`src/rtl/multicycle_sequencer.sv`:
```
// multicycle_sequencer: multi-cycle control FSM for the RV32I core.
// Steps FETCH -> DECODE -> EXECUTE -> (MEM) -> WRITEBACK around the decoder,
// ALU, register file and PC register. It turns the decoder's static controls
// into per-cycle write strobes and bus requests. It also provides debug
// halt/resume, bus-timeout and illegal-opcode traps, and a retire counter.
//
// Ports:
//   clk_i, rst_ni        clock, synchronous active-low reset
//   opcode_i             decoder opcode
//   branch_i             decoder branch flag (JAL/JALR/BRANCH)
//   reg_write_i          decoder register-write enable
//   mem_write_i          decoder store flag
//   branch_taken_i       branch compare result, valid in EXECUTE
//   imem_ack_i           instruction memory ack
//   dmem_ack_i           data memory ack
//   halt_req_i           debug halt request (honoured in a retire cycle)
//   resume_i             debug resume
//   imem_req_o, ir_we_o  fetch request, instruction register load
//   dmem_req_o, dmem_we_o data request, data write enable
//   rf_we_o, pc_we_o     register file write, PC update (retire)
//   pc_sel_o             0 = PC+4, 1 = branch/jump target
//   halted_o             halted by debug
//   illegal_o, bus_err_o sticky trap causes
//   state_o              current state encoding
//   instret_o            retired-instruction count
module multicycle_sequencer #(
    parameter int unsigned TIMEOUT_CYCLES = 255,
    parameter int unsigned INSTRET_WIDTH  = 32
) (
    input  logic                     clk_i,
    input  logic                     rst_ni,
    input  logic [6:0]               opcode_i,
    input  logic                     branch_i,
    input  logic                     reg_write_i,
    input  logic                     mem_write_i,
    input  logic                     branch_taken_i,
    input  logic                     imem_ack_i,
    input  logic                     dmem_ack_i,
    input  logic                     halt_req_i,
    input  logic                     resume_i,
    output logic                     imem_req_o,
    output logic                     ir_we_o,
    output logic                     dmem_req_o,
    output logic                     dmem_we_o,
    output logic                     rf_we_o,
    output logic                     pc_we_o,
    output logic                     pc_sel_o,
    output logic                     halted_o,
    output logic                     illegal_o,
    output logic                     bus_err_o,
    output logic [2:0]               state_o,
    output logic [INSTRET_WIDTH-1:0] instret_o
);

    localparam int unsigned TO_W = (TIMEOUT_CYCLES > 0) ? $clog2(TIMEOUT_CYCLES + 1) : 1;
    // Expiry fires in the cycle whose count is one below the limit, so the
    // request is seen for exactly TIMEOUT_CYCLES cycles before the trap.
    localparam logic [TO_W-1:0] TO_LAST = (TIMEOUT_CYCLES > 0) ? TO_W'(TIMEOUT_CYCLES - 1) : '0;

    localparam logic [6:0] OP_LOAD   = 7'b0000011;
    localparam logic [6:0] OP_STORE  = 7'b0100011;
    localparam logic [6:0] OP_LUI    = 7'b0110111;
    localparam logic [6:0] OP_AUIPC  = 7'b0010111;
    localparam logic [6:0] OP_JAL    = 7'b1101111;
    localparam logic [6:0] OP_JALR   = 7'b1100111;
    localparam logic [6:0] OP_BRANCH = 7'b1100011;
    localparam logic [6:0] OP_ALU    = 7'b0110011;
    localparam logic [6:0] OP_ALUI   = 7'b0010011;
    localparam logic [6:0] OP_FENCE  = 7'b0001111;
    localparam logic [6:0] OP_SYSTEM = 7'b1110011;

    typedef enum logic [2:0] {
        S_FETCH     = 3'd0,
        S_DECODE    = 3'd1,
        S_EXECUTE   = 3'd2,
        S_MEM       = 3'd3,
        S_WRITEBACK = 3'd4,
        S_HALTED    = 3'd5,
        S_TRAP      = 3'd6
    } state_t;

    state_t                   r_state;
    logic                     r_taken;
    logic [TO_W-1:0]          r_cnt;
    logic [INSTRET_WIDTH-1:0] r_instret;
    logic                     r_illegal;
    logic                     r_bus_err;

    state_t w_next;
    logic   w_imem_req;
    logic   w_ir_we;
    logic   w_dmem_req;
    logic   w_dmem_we;
    logic   w_rf_we;
    logic   w_pc_we;
    logic   w_pc_sel;
    logic   w_halted;
    logic   w_retire;
    logic   w_set_illegal;
    logic   w_set_bus_err;
    logic   w_expire;
    logic   w_wait;

    assign w_expire = (TIMEOUT_CYCLES != 0) && (r_cnt == TO_LAST);

    // Cycles spent waiting on an ack in a bus state
    assign w_wait = ((r_state == S_FETCH) && !imem_ack_i) ||
                    ((r_state == S_MEM)   && !dmem_ack_i);

    // Next-state and strobe decode
    always_comb begin
        w_next        = r_state;
        w_imem_req    = 1'b0;
        w_ir_we       = 1'b0;
        w_dmem_req    = 1'b0;
        w_dmem_we     = 1'b0;
        w_rf_we       = 1'b0;
        w_pc_we       = 1'b0;
        w_pc_sel      = 1'b0;
        w_halted      = 1'b0;
        w_retire      = 1'b0;
        w_set_illegal = 1'b0;
        w_set_bus_err = 1'b0;

        case (r_state)
            S_FETCH: begin
                w_imem_req = 1'b1;
                if (imem_ack_i) begin
                    w_ir_we = 1'b1;
                    w_next  = S_DECODE;
                end else if (w_expire) begin
                    w_next        = S_TRAP;
                    w_set_bus_err = 1'b1;
                end
            end
            S_DECODE: begin
                w_next = S_EXECUTE;
            end
            S_EXECUTE: begin
                case (opcode_i)
                    OP_LOAD, OP_STORE: w_next = S_MEM;
                    OP_LUI, OP_AUIPC, OP_JAL, OP_JALR, OP_BRANCH,
                    OP_ALU, OP_ALUI, OP_FENCE, OP_SYSTEM: w_next = S_WRITEBACK;
                    default: begin
                        w_next        = S_TRAP;
                        w_set_illegal = 1'b1;
                    end
                endcase
            end
            S_MEM: begin
                w_dmem_req = 1'b1;
                w_dmem_we  = mem_write_i;
                if (dmem_ack_i) begin
                    // Stores have nothing to write back and retire here
                    if (opcode_i == OP_STORE) begin
                        w_pc_we  = 1'b1;
                        w_retire = 1'b1;
                    end else begin
                        w_next = S_WRITEBACK;
                    end
                end else if (w_expire) begin
                    w_next        = S_TRAP;
                    w_set_bus_err = 1'b1;
                end
            end
            S_WRITEBACK: begin
                w_rf_we  = reg_write_i;
                w_pc_we  = 1'b1;
                w_pc_sel = branch_i && ((opcode_i == OP_JAL) || (opcode_i == OP_JALR) || r_taken);
                w_retire = 1'b1;
            end
            S_HALTED: begin
                w_halted = 1'b1;
                if (resume_i) begin
                    w_next = S_FETCH;
                end
            end
            S_TRAP: begin
                w_next = S_TRAP;
            end
            default: begin
                w_next = S_FETCH;
            end
        endcase

        if (w_retire) begin
            w_next = halt_req_i ? S_HALTED : S_FETCH;
        end
    end

    // State, timeout counter, retire counter and sticky trap flags
    always_ff @(posedge clk_i) begin
        if (!rst_ni) begin
            r_state   <= S_FETCH;
            r_taken   <= 1'b0;
            r_cnt     <= '0;
            r_instret <= '0;
            r_illegal <= 1'b0;
            r_bus_err <= 1'b0;
        end else begin
            r_state <= w_next;
            if (r_state == S_EXECUTE) begin
                r_taken <= branch_taken_i;
            end
            if (w_next != r_state) begin
                r_cnt <= '0;
            end else if (w_wait && (TIMEOUT_CYCLES != 0)) begin
                r_cnt <= r_cnt + TO_W'(1);
            end
            if (w_retire) begin
                r_instret <= r_instret + INSTRET_WIDTH'(1);
            end
            if (w_set_illegal) begin
                r_illegal <= 1'b1;
            end
            if (w_set_bus_err) begin
                r_bus_err <= 1'b1;
            end
        end
    end

    // Every output is held at zero while reset is low
    assign imem_req_o = rst_ni & w_imem_req;
    assign ir_we_o    = rst_ni & w_ir_we;
    assign dmem_req_o = rst_ni & w_dmem_req;
    assign dmem_we_o  = rst_ni & w_dmem_we;
    assign rf_we_o    = rst_ni & w_rf_we;
    assign pc_we_o    = rst_ni & w_pc_we;
    assign pc_sel_o   = rst_ni & w_pc_sel;
    assign halted_o   = rst_ni & w_halted;
    assign illegal_o  = rst_ni & r_illegal;
    assign bus_err_o  = rst_ni & r_bus_err;
    assign state_o    = rst_ni ? r_state : 3'd0;
    assign instret_o  = rst_ni ? r_instret : '0;

endmodule
```
`config.mk`:
```
export PLATFORM = asap7
export DESIGN_NAME = multicycle_sequencer
export DESIGN_NICKNAME = d
export VERILOG_FILES = /design/src/rtl/multicycle_sequencer.sv
export SDC_FILE = /design/constraint.sdc
export NUM_CORES = 1
export LEC_CHECK = 0
export BUFFER_PORTS_ARGS = -buffer_cell BUFx3_ASAP7_75t_R
export CORE_ASPECT_RATIO = 0.6
export CORE_MARGIN = 2
export CORE_UTILIZATION = 45
export CORNER = WC
export CTS_CLUSTER_SIZE = 25
export DETAILED_ROUTE_END_ITERATION = 8
export PLACE_DENSITY_LB_ADDON = 0.15
export SLEW_MARGIN = 10
export SYNTH_ARGS = -nofsm -noshare
export SYNTH_HDL_FRONTEND = slang
export SYNTH_SLANG_ARGS = --single-unit
```
`constraint.sdc`:
```
# times in ps, capacitances in fF
create_clock -name clk_i -period 790 [get_ports clk_i]
set_input_delay 39.5 -clock clk_i [delete_from_list [all_inputs] [get_ports clk_i]]
set_output_delay 39.5 -clock clk_i [all_outputs]
set_load 1 [all_outputs]
```
==> impl_results.md, run 1 <==
- Most frequent cells in the layout: BUFx3 (61), DFFHQNx1 (46), INVx1 (38), AND2x2 (38), AND3x1 (36)
- Clock Power Share: 22.5%
- Total GRT Usage: 6.34%
- Chip width: 16.9 µm
- Core footprint: 96.8 µm²
- Crit-path max cell delay: 146 ps
- Area fraction of the dominant cell type after synthesis: 29.9%
- IO Count: 62
- Synth cell types: 33
- Setup crit start kind: register
- Synth area leader: DFFHQNx1
- Final ANT Viol Nets: 0
- Synth warnings: 1
- Overall power: 158 µW
- Setup violations, final: 0
- Worst slew margin: 21.0%
- Crit-path max FO: 16
- Pre-CTS setup slack: 166 ps
- Critical path class: reg2reg
- Row cnt: 28
- Initial Util: 46.3%
- Drt pass-1 iters: 4
- # hold bufs at CTS: 0
- Max_cap viols: 0
- DRC violations left: 0
- Critical Path RT: 873 ps
- Clock Latency Late Sink: 84 ps
- Post-synthesis instance total: 378
- Drt initial violations: 105
- Tmin final: 632 ps
- Grt total ovfl: 0
- First-pass GRT wire length: 1610 µm
- Worst Tran Pin Value: 253 ps
- Most used cell along the critical path: OR4x1
- Share of cells above drive strength 1: 36.3%
- Pint: 103 µW
- Vias in the first global route: 3,129
- Synth-to-layout area growth: 13.9%
- Vias per cell: 7.57
- CTS max path bufs: 2
- Power share of the combinational group: 35.6%
- CP Cell Sequence: INVx1 > OR4x1 > OA21x2 > OR4x1 > OR5x1 > AND3x1
- Final setup margin: 158 ps
- CTS clk-pin slew, worst paths: 39 ps
- ANT cells: 0
- Syn Std Cell Area: 44.8 µm²
- Final period util: 80.0%
- Critical-path top delay cell: DFFHQNx1
- Largest net degree at the start of global routing: 66
- Slew Limit Fails: 0
- TritonCTS clock tree: done
- RD Place Congestion: 0.589
- Post-synthesis sequential area ratio: 29.9%
- # clock sinks: 46
- Worst Setup End Kind: register
- Final wirelength: 1050 µm
- Switching part of the total: 34.6%
- RSZ-0062 raised after global routing: false
- Leakage dissipation: 0.729 µW
- Run status: finished clean
- H-Tree Depth: 2
- Post-Route Setup TNS: 0 ps
- Clk root buf: BUFx4
- Crit path DAT: 715 ps
- HP Class: in2reg
- CTS Buf Count: 5
- DR WL/cell: 2.18 µm
- Yosys reg bits: 46
- F_max: 1580 MHz
- Commonest non-fill, non-tap cell in the layout: BUFx3
- Switching power: 54.8 µW
- Max Clock Skew: 5.99 ps
- Layout Nets: 440
- Via count: 3,634
- Total power per unit cell area: 3100 nW/µm²
- Post-Syn Nets: 395
- Final Hold Fails: 0
- Maximum VDD drop: 0.00117 V
- Reg power frac: 41.9%
- Mean Syn Cell Area: 0.119 µm²
- Die H: 11.7 µm
- Synth area leaders: DFFHQNx1 (30%), AND2x2 (7.4%), AND3x1 (7.0%)
- Total die area: 198 µm²
- Post-CTS Setup Bufs: 0
- Placed wire-length estimate: 807 µm
- Port Buffers: 61
- Cts repair resizes: 0
-- cell families after synthesis --
group           after synthesis  synth area share, %
flops                        46                 29.9
xor+xnor                     14                 5.01
buf+inv                      63                 7.87
compound gates               49                 13.7
simple gates                206                 43.5
-- synthesized netlist by cell type --
cell      instances
AND5x1            2
XOR2x2            4
DFFHQNx1         46
AO21x1           14
NOR2x1           29
OR5x2             1
AOI211x1          1
AOI21x1           1
OR4x2             5
NAND2x1          16
OA21x2            4
AO211x2           1
NOR3x1            7
AND3x1           36
AO221x1           2
BUFx2            23
XNOR2x2          10
AND2x2           38
OR5x1             9
AO32x1            2
AND4x1           13
OAI21x1           9
AOI221x1          3
OA33x2            1
OR4x1            18
BUFx6f            1
AO31x2            1
OR3x1            24
OA211x2           7
OR2x2             8
OA31x2            2
INVx1            39
OA222x2           1
-- worst paths after layout --
check	slack (ps)	startpoint	cells past startpoint	end
setup / recovery	158	r_state[2]	6	r_instret[29]
hold / removal	15	halt_req_i	4	r_state[2]
setup reg to reg	158	r_state[2]	6	r_instret[29]
hold reg to reg	97	r_bus_err	2	r_bus_err
-- power groups by stage --
stage	logic (µW)	registers, µW	clock network, µW
2_1_floorplan	51.8	64.4	0
3_3_place_gp	55.9	68.4	0
3_5_place_dp	55.8	68.5	0
4_1_cts	56.1	66.1	35.9
5_1_grt	59.2	66.5	37.5
6_report	56.3	66.2	35.6
-- worst max-delay path: cells and delay by family (launching register included) --
kind | cells | cell delay [ps]
AOI/OAI and AO/OA | 1 | 79
DFF | 1 | 146
and+or+nand+nor | 4 | 328
buffers and inverters | 1 | 76
-- through the flow --
step / utilization (%) / cell area (µm²) / instances / hold slack [ps]
2_1_floorplan: - / 44.8 / 378 / 71.4
3_3_place_gp: 51.7 / 50.1 / 472 / 94.1
3_5_place_dp: 51.7 / 50.1 / 472 / 97.0
4_1_cts: 52.8 / 51.1 / 480 / 12.2
5_1_grt: 52.8 / 51.1 / 480 / 16.9
6_report: 52.8 / 51.1 / 480 / 15.3
-- per-layer routing --
metal  up-vias  wire length (µm)  track usage (%)
M6           0                 0                0
M3         266               385             9.67
M4          39               136             3.18
M5           0                35             1.36
M1        1416                 -                -
M7           -                 0                0
M2        1913               487             16.9
-- area by class of cell --
type | count | area (µm²)
multi-input combinational | 269 | 27.9
timing repair buffer | 62 | 5.41
fill | 524 | 45.7
clock buffer | 7 | 0.919
inverter | 39 | 1.72
clock inverter | 1 | 0.0729
sequential | 46 | 13.4
tap | 56 | 1.63
-- registers in the layout, summed over array words and instances (netlist names) --
signal     count
r_taken        1
r_state        3
r_instret     32
r_cnt          8
r_bus_err      1
r_illegal      1
Power figures use the tool's default switching activity.
==> run 2, diff against run 1 <==
--- a/config.mk
+++ b/config.mk
@@ -5,6 +5,7 @@
 export SDC_FILE = /design/constraint.sdc
 export NUM_CORES = 1
 export LEC_CHECK = 0
+export ABC_AREA = 1
 export BUFFER_PORTS_ARGS = -buffer_cell BUFx3_ASAP7_75t_R
 export CORE_ASPECT_RATIO = 0.6
 export CORE_MARGIN = 2
==> constraint.sdc (replaced) <==
# times in ps, capacitances in fF
create_clock -name clk_i -period 650 [get_ports clk_i]
set_input_delay 32.5 -clock clk_i [delete_from_list [all_inputs] [get_ports clk_i]]
set_output_delay 32.5 -clock clk_i [all_outputs]
set_load 1 [all_outputs]
==> impl_results.md, run 2 <==
- Worst Path Buf+Inv: 3 (was 1)
- Drt pass-1 iters: 4 (unchanged)
- Worst slew margin: 40.6% (was 21.0%)
- Post-Syn Nets: 443 (was 395)
- Total GRT Usage: 5.86% (was 6.34%)
- Non-Filler Instances: 544 (was 480)
- Setup violations, final: 0 (unchanged)
- Die H: 12.3 µm (was 11.7 µm)
- First-pass GRT wire length: 1680 µm (was 1610 µm)
- Post-synthesis sequential area ratio: 25.9% (was 29.9%)
- Top Family by Delay on Critical Path: buffers and inverters (was simple AND/OR/NAND/NOR gates)
- Ys flop type: DFFHQNx1 (unchanged)
- CP Cell Sequence: INVx5 > NAND3x2 > NOR2x2 > AOI21x1 > BUFx2 > NOR2x1 > BUFx3 (was INVx1 > OR4x1 > OA21x2 > OR4x1 > OR5x1 > AND3x1)
- Cts repair resizes: 0 (unchanged)
- Yosys reg bits: 46 (unchanged)
- Crit-path max FO: 10 (was 16)
- Leakage dissipation: 0.792 µW (was 0.729 µW)
- Critical-path top delay cell: DFFHQNx1 (unchanged)
- Mean Syn Cell Area: 0.122 µm² (was 0.119 µm²)
- Post-CTS Setup Bufs: 0 (unchanged)
- CTS clk-pin slew, worst paths: 42 ps (was 39 ps)
- Slew Limit Fails: 0 (unchanged)
- Worst Setup End Kind: primary output (was register)
- IO Count: 62 (unchanged)
- Total power per unit cell area: 4030 nW/µm² (was 3100 nW/µm²)
- ANT cells: 0 (unchanged)
- Synth-to-layout area growth: 13.3% (was 13.9%)
- Hold_ws: 17.6 ps (was 15.3 ps)
- Synth warnings: 1 (unchanged)
- Setup crit start kind: register (unchanged)
- Grt total ovfl: 0 (unchanged)
- Inst Count DP: 534 (was 472)
- HP Class: in2reg (unchanged)
- Layout Nets: 500 (was 440)
- Max Clock Skew: 6.86 ps (was 5.99 ps)
- Worst Tran Pin Value: 190 ps (was 253 ps)
- # hold bufs at CTS: 2 (was 0)
- DR WL/cell: 1.91 µm (was 2.18 µm)
- Core footprint: 112 µm² (was 96.8 µm²)
- Clock Latency Late Sink: 86 ps (was 84 ps)
- Pre-CTS setup slack: 69.7 ps (was 166 ps)
- DRC violations left: 0 (unchanged)
- Worst R2R Start: r_state[0] (was r_state[2])
- R2R Setup Slk: 63 ps (was 158 ps)
- RSZ-0062 raised after global routing: false (unchanged)
- Synth cell types: 37 (was 33)
- Crit-path max cell delay: 132 ps (was 146 ps)
- Max_cap viols: 0 (unchanged)
- Most frequent cells in the layout: NOR2x1 (85), BUFx3 (63), INVx1 (55) (was BUFx3 (61), DFFHQNx1 (46), INVx1 (38), AND2x2 (38), AND3x1 (36))
- Synth cell count leaders: NOR2x1 (85), INVx1 (56), DFFHQNx1 (46) (was DFFHQNx1 (46), INVx1 (39), AND2x2 (38))
- Largest regs: r_instret x32, r_cnt x8, r_state x3 (unchanged)
- Syn Std Cell Area: 51.8 µm² (was 44.8 µm²)
- F_max: 1630 MHz
- Maximum VDD drop: 0.00206 V (was 0.00117 V)
- Levels on crit path: 7 (was 6)
- R2r worst-path depth: 10 (was 6)
- Async S/R FF share, synth: 0% (unchanged)
- Commonest non-fill, non-tap cell in the layout: NOR2x1 (was BUFx3)
- Tmin final: 613 ps
- Port Buffers: 61 (unchanged)
- Beginning of the worst hold path: branch_taken_i (was halt_req_i)
- Synth area leaders: DFFHQNx1 (26%), NOR2x1 (14%), AND3x1 (6.4%) (was DFFHQNx1 (30%), AND2x2 (7.4%), AND3x1 (7.0%))
- RD Place Congestion: 0.566 (was 0.589)
- Overall power: 237 µW (was 158 µW)
- Vias in the first global route: 3,206 (was 3,129)
- CTS Buf Count: 5 (unchanged)
- Largest net degree at the start of global routing: 33 (was 66)
- H-Tree Depth: 2 (unchanged)
- Max reg flops: 32 (unchanged)
- Hold Path End: r_taken (was r_state[2])
- Chip width: 17.8 µm (was 16.9 µm)
- Crit path DAT: 580 ps (was 715 ps)
- Layout fillers: 600 (was 524)
- Count leader, synth: NOR2x1 (was DFFHQNx1)
- Placed wire-length estimate: 862 µm (was 807 µm)
- Final setup margin: 37.2 ps (was 158 ps)
- Vias per cell: 6.50 (was 7.57)
- Total die area: 220 µm² (was 198 µm²)
- Clk root buf: BUFx4 (unchanged)
- Final Hold Fails: 0 (unchanged)
- Drt initial violations: 47 (was 105)
- Critical path class: reg2out (was reg2reg)
- Run status: finished clean (unchanged)
- Final wirelength: 1040 µm (was 1050 µm)
- # clock sinks: 46 (unchanged)
- Area fraction of the dominant cell type after synthesis: 25.9% (was 29.9%)
- Final period util: 94.3%
- Largest register by flop count: r_instret (unchanged)
- Initial Util: 46.4% (was 46.3%)
- Critical Path RT: 618 ps (was 873 ps)
- Via count: 3,536 (was 3,634)
- Hold depth: 3 (was 4)
- Worst R2R End: r_cnt[2] (was r_instret[29])
- Post-Route Setup TNS: 0 ps (unchanged)
- Share of cells above drive strength 1: 31.8% (was 36.3%)
- CTS max path bufs: 2 (unchanged)
- Synth area leader: DFFHQNx1 (unchanged)
- TritonCTS clock tree: done (unchanged)
- Final ANT Viol Nets: 0 (unchanged)
- Row cnt: 30 (was 28)
- Post-synthesis instance total: 426 (was 378)
## run 2: layer usage
| metal | wire length, µm | track usage, % |
|---|---|---|
| M2 | 523 | 16.0 |
| M6 | 0 | 0 |
| M7 | 0 | 0 |
| M4 | 92 | 2.68 |
| M3 | 400 | 9.08 |
| M5 | 24 | 0.934 |
## run 2: how the worst max path moves through the flow
stage	slack (ps)	start	end
CTS	36	r_state[0]	pc_we_o
global route	15	r_state[0]	pc_we_o
global placement	84	r_state[2]	r_cnt[5]
finish	37	r_state[0]	pc_we_o
floorplan	206	r_state[0]	r_cnt[0]
detailed placement	70	r_state[0]	r_cnt[3]
## run 2: per-stage QoR
stage | util, % | cell area, µm²
final | 52.6 | 58.6
after global routing | 52.6 | 58.6
after CTS | 52.6 | 58.6
after detailed placement | 51.1 | 57.0
after global placement | 51.1 | 57.0
after floorplan | - | 51.8
## run 2: worst min-delay path, stage by stage
cell and delay (ps):
BUFx2 23, BUFx3 24, OA211x2 47
## run 2: cell type report
type | count | area, µm² | area share, %
Sequential cell | 46 | 13.4 | 22.9
Inverter | 61 | 2.89 | 4.92
Clock inverter | 1 | 0.0729 | 0.124
Tap cell | 60 | 1.75 | 2.98
Timing Repair Buffer | 70 | 6.07 | 10.3
Multi-Input combinational cell | 299 | 33.1 | 56.4
Clock buffer | 7 | 1.39 | 2.36
## run 2: kinds of logic (layout without fill, tap and decap cells)
kind of cell	Yosys count	after routing	synth area share (%)
simple gates	229	229	47.3
buf+inv	81	139	10.2
compound gates	57	57	12.6
flops	46	46	25.9
xor+xnor	13	13	4.03
## run 2: power breakdown
part | switching, µW | total (µW) | internal (µW)
Clock | 23.3 | 58.8 | 35.5
Combinational | 64.6 | 98.6 | 33.3
Sequential | 6.37 | 79.1 | 72.6
==> run 3, diff against run 2 <==
--- a/config.mk
+++ b/config.mk
@@ -14,6 +14,7 @@
 export CTS_CLUSTER_SIZE = 25
 export DETAILED_ROUTE_END_ITERATION = 8
 export PLACE_DENSITY_LB_ADDON = 0.15
+export SETUP_SLACK_MARGIN = 50.0
 export SLEW_MARGIN = 10
 export SYNTH_ARGS = -nofsm -noshare
 export SYNTH_HDL_FRONTEND = slang
==> impl_results.md, run 3 (same netlist as run 2, synthesis figures left out) <==
- Max reg flops: 32 (unchanged)
- CTS max path bufs: 2 (unchanged)
- Setup violations, final: 0 (unchanged)
- Worst Path Buf+Inv: 3 (unchanged)
- Via count: 3,560 (was 3,536)
- Layout fillers: 600 (unchanged)
- H-Tree Depth: 2 (unchanged)
- Max_cap viols: 0 (unchanged)
- RSZ-0062 raised after global routing: false (unchanged)
- R2R Setup Slk: 95 ps (was 63 ps)
- # clock sinks: 46 (unchanged)
- Critical path class: reg2reg (was reg2out)
- Final Hold Fails: 0 (unchanged)
- Tmin final: 555 ps (was 613 ps)
- Crit path from: r_state[0] (unchanged)
- Share of cells above drive strength 1: 32.1% (was 31.8%)
- Initial Util: 46.4% (unchanged)
- Worst Tran Pin Value: 182 ps (was 190 ps)
- Grt total ovfl: 0 (unchanged)
- Worst slew margin: 43.1% (was 40.6%)
- Most frequent cells in the layout: NOR2x1 (85), BUFx3 (64), INVx1 (55) (was NOR2x1 (85), BUFx3 (63), INVx1 (55))
- Slew Limit Fails: 0 (unchanged)
- HP Class: in2reg (unchanged)
- Final ANT Viol Nets: 0 (unchanged)
- ANT cells: 0 (unchanged)
- Clk root buf: BUFx4 (unchanged)
- Run status: finished clean (unchanged)
- First-pass GRT wire length: 1690 µm (was 1680 µm)
- Crit-path max FO: 8 (was 10)
- Row cnt: 30 (unchanged)
- Levels on crit path: 11 (was 7)
- Post-Route Setup TNS: 0 ps (unchanged)
- Total die area: 220 µm² (unchanged)
- Final period util: 85.4% (was 94.3%)
- Non-Filler Instances: 546 (was 544)
- Clock Power Share: 24.9% (about the same)
- Placed wire-length estimate: 862 µm (unchanged)
- Leakage dissipation: 0.797 µW (was 0.792 µW)
- Top Family by Delay on Critical Path: simple AND/OR/NAND/NOR gates (was buffers and inverters)
- Port Buffers: 61 (unchanged)
- RD Place Congestion: 0.566 (unchanged)
- Setup crit start kind: register (unchanged)
- TritonCTS clock tree: done (unchanged)
- Overall power: 238 µW (was 237 µW)
- Power share of the combinational group: 41.9% (was 41.7%)
- Core footprint: 112 µm² (unchanged)
- Vias per cell: 6.52 (was 6.50)
- Vias in the first global route: 3,221 (was 3,206)
- Final Core Density: 52.8% (was 52.6%)
- Switching power: 94.8 µW (was 94.3 µW)
- Worst R2R Start: r_state[0] (unchanged)
- CP Cell Sequence: BUFx2 > AND2x2 > NAND2x2 > NOR2x2 > NAND2x1 > INVx1 > OR3x1 > AOI21x1 > OAI21x1 > BUFx3 > NOR3x2 (was INVx5 > NAND3x2 > NOR2x2 > AOI21x1 > BUFx2 > NOR2x1 > BUFx3)
- Switching part of the total: 39.9% (was 39.8%)
- Area occupied by multi-input gates: 33.1 µm² (unchanged)
- Max Clock Skew: 6.68 ps (was 6.86 ps)
- Layout Nets: 502 (was 500)
- Chip width: 17.8 µm (unchanged)
- DR WL/cell: 1.92 µm (was 1.91 µm)
- Largest regs: r_instret x32, r_cnt x8, r_state x3 (unchanged)
- Worst R2R End: r_cnt[2] (unchanged)
- Final wirelength: 1050 µm (was 1040 µm)
- Total GRT Usage: 5.89% (was 5.86%)
- Maximum VDD drop: 0.00205 V (was 0.00206 V)
- Worst Setup EP: r_cnt[2] (was pc_we_o)
- Crit path DAT: 619 ps (was 580 ps)
- Cts repair resizes: 0 (unchanged)
- Drt initial violations: 51 (was 47)
- CTS Buf Count: 5 (unchanged)
- Critical-path top delay cell: DFFHQNx1 (unchanged)
- R2r worst-path depth: 11 (was 10)
- F_max: 1800 MHz (was 1630 MHz)
- Synth-to-layout area growth: 13.7% (was 13.3%)
- Clock Latency Late Sink: 86 ps (about the same)
- DRC violations left: 0 (unchanged)
- Largest net degree at the start of global routing: 33 (unchanged)
- Drt pass-1 iters: 4 (unchanged)
- Reg power frac: 33.3% (was 33.4%)
- Crit-path max cell delay: 129 ps (was 132 ps)
- IO Count: 62 (unchanged)
- Total power per unit cell area: 4040 nW/µm² (was 4030 nW/µm²)
- Seq. cell area: 13.4 µm² (unchanged)
- Worst Setup End Kind: register (was primary output)
- Pint: 142 µW (was 141 µW)
- Largest register by flop count: r_instret (unchanged)
- Critical Path RT: 714 ps (was 618 ps)
- Die H: 12.3 µm (unchanged)
- Commonest non-fill, non-tap cell in the layout: NOR2x1 (unchanged)
- CTS clk-pin slew, worst paths: 42 ps (about the same)
- Inst Count DP: 534 (unchanged)
-- run 3: cell types whose count changed in the layout (fill, tap and decap cells not counted), sizes merged --
cell	previous run	this run
BUF	77	79
-- run 3: stage by stage --
| stage | hold WS [ps] | setup slack [ps] | instance area, µm² |
|---|---|---|---|
| global placement | 83.1 | 84.1 | 57.0 |
| detailed placement | 83.5 | 69.7 | 57.0 |
| finish | 17.2 | 95.0 | 58.8 |
| CTS | 14.6 | 96.7 | 58.8 |
| global route | 14.4 | 79.0 | 58.8 |
| floorplan | 79.7 | 206 | 51.8 |
-- run 3: repair_timing --
item                                    CTS  global route
endpoints found under the setup margin    1             0
hold endpoints to repair                  9             0
hold buffers                              2             0
setup buffers                             2             0
-- run 3: worst min-delay path by stage --
| stage | start | to | slack, ps | cells after the start |
|---|---|---|---|---|
| 5_1_grt | branch_taken_i | r_taken | 14 | 3 |
| 6_report | branch_taken_i | r_taken | 17 | 3 |
| 2_1_floorplan | r_illegal | r_illegal | 80 | 1 |
| 3_3_place_gp | r_illegal | r_illegal | 83 | 1 |
| 4_1_cts | branch_taken_i | r_taken | 15 | 3 |
| 3_5_place_dp | r_illegal | r_illegal | 84 | 1 |
-- run 3: cell type report --
| cell class | count | share of cell area, % |
|---|---|---|
| clock inverter | 1 | 0.124 |
| clock buffer | 7 | 2.35 |
| sequential | 46 | 22.8 |
| inverter | 61 | 4.91 |
| tap | 60 | 2.97 |
| multi-input combinational | 299 | 56.2 |
| timing repair buffer | 72 | 10.7 |
-- run 3: worst min-delay path, cell delays in order --
cell and delay (ps):
BUFx2 23, BUFx3 24, OA211x2 47
-- run 3: routing by layer --
metal / wire length [µm] / vias to the layer above / global-route usage, %
M1: - / 1458 / -
M2: 525 / 1898 / 16.0
M3: 400 / 173 / 9.19
M4: 95 / 31 / 2.68
M5: 25 / 0 / 0.934
M6: 0 / 0 / 0
M7: 0 / - / 0
-- run 3: power groups by stage --
stage               Sequential, µW  Combinational (µW)  Clock, µW
detailed placement            82.2                98.8          0
finish                        79.1                99.6       59.1
global placement              82.1                98.4          0
floorplan                     78.6                99.8          0
global route                  79.5                 105       61.3
CTS                           79.1                 100       59.8
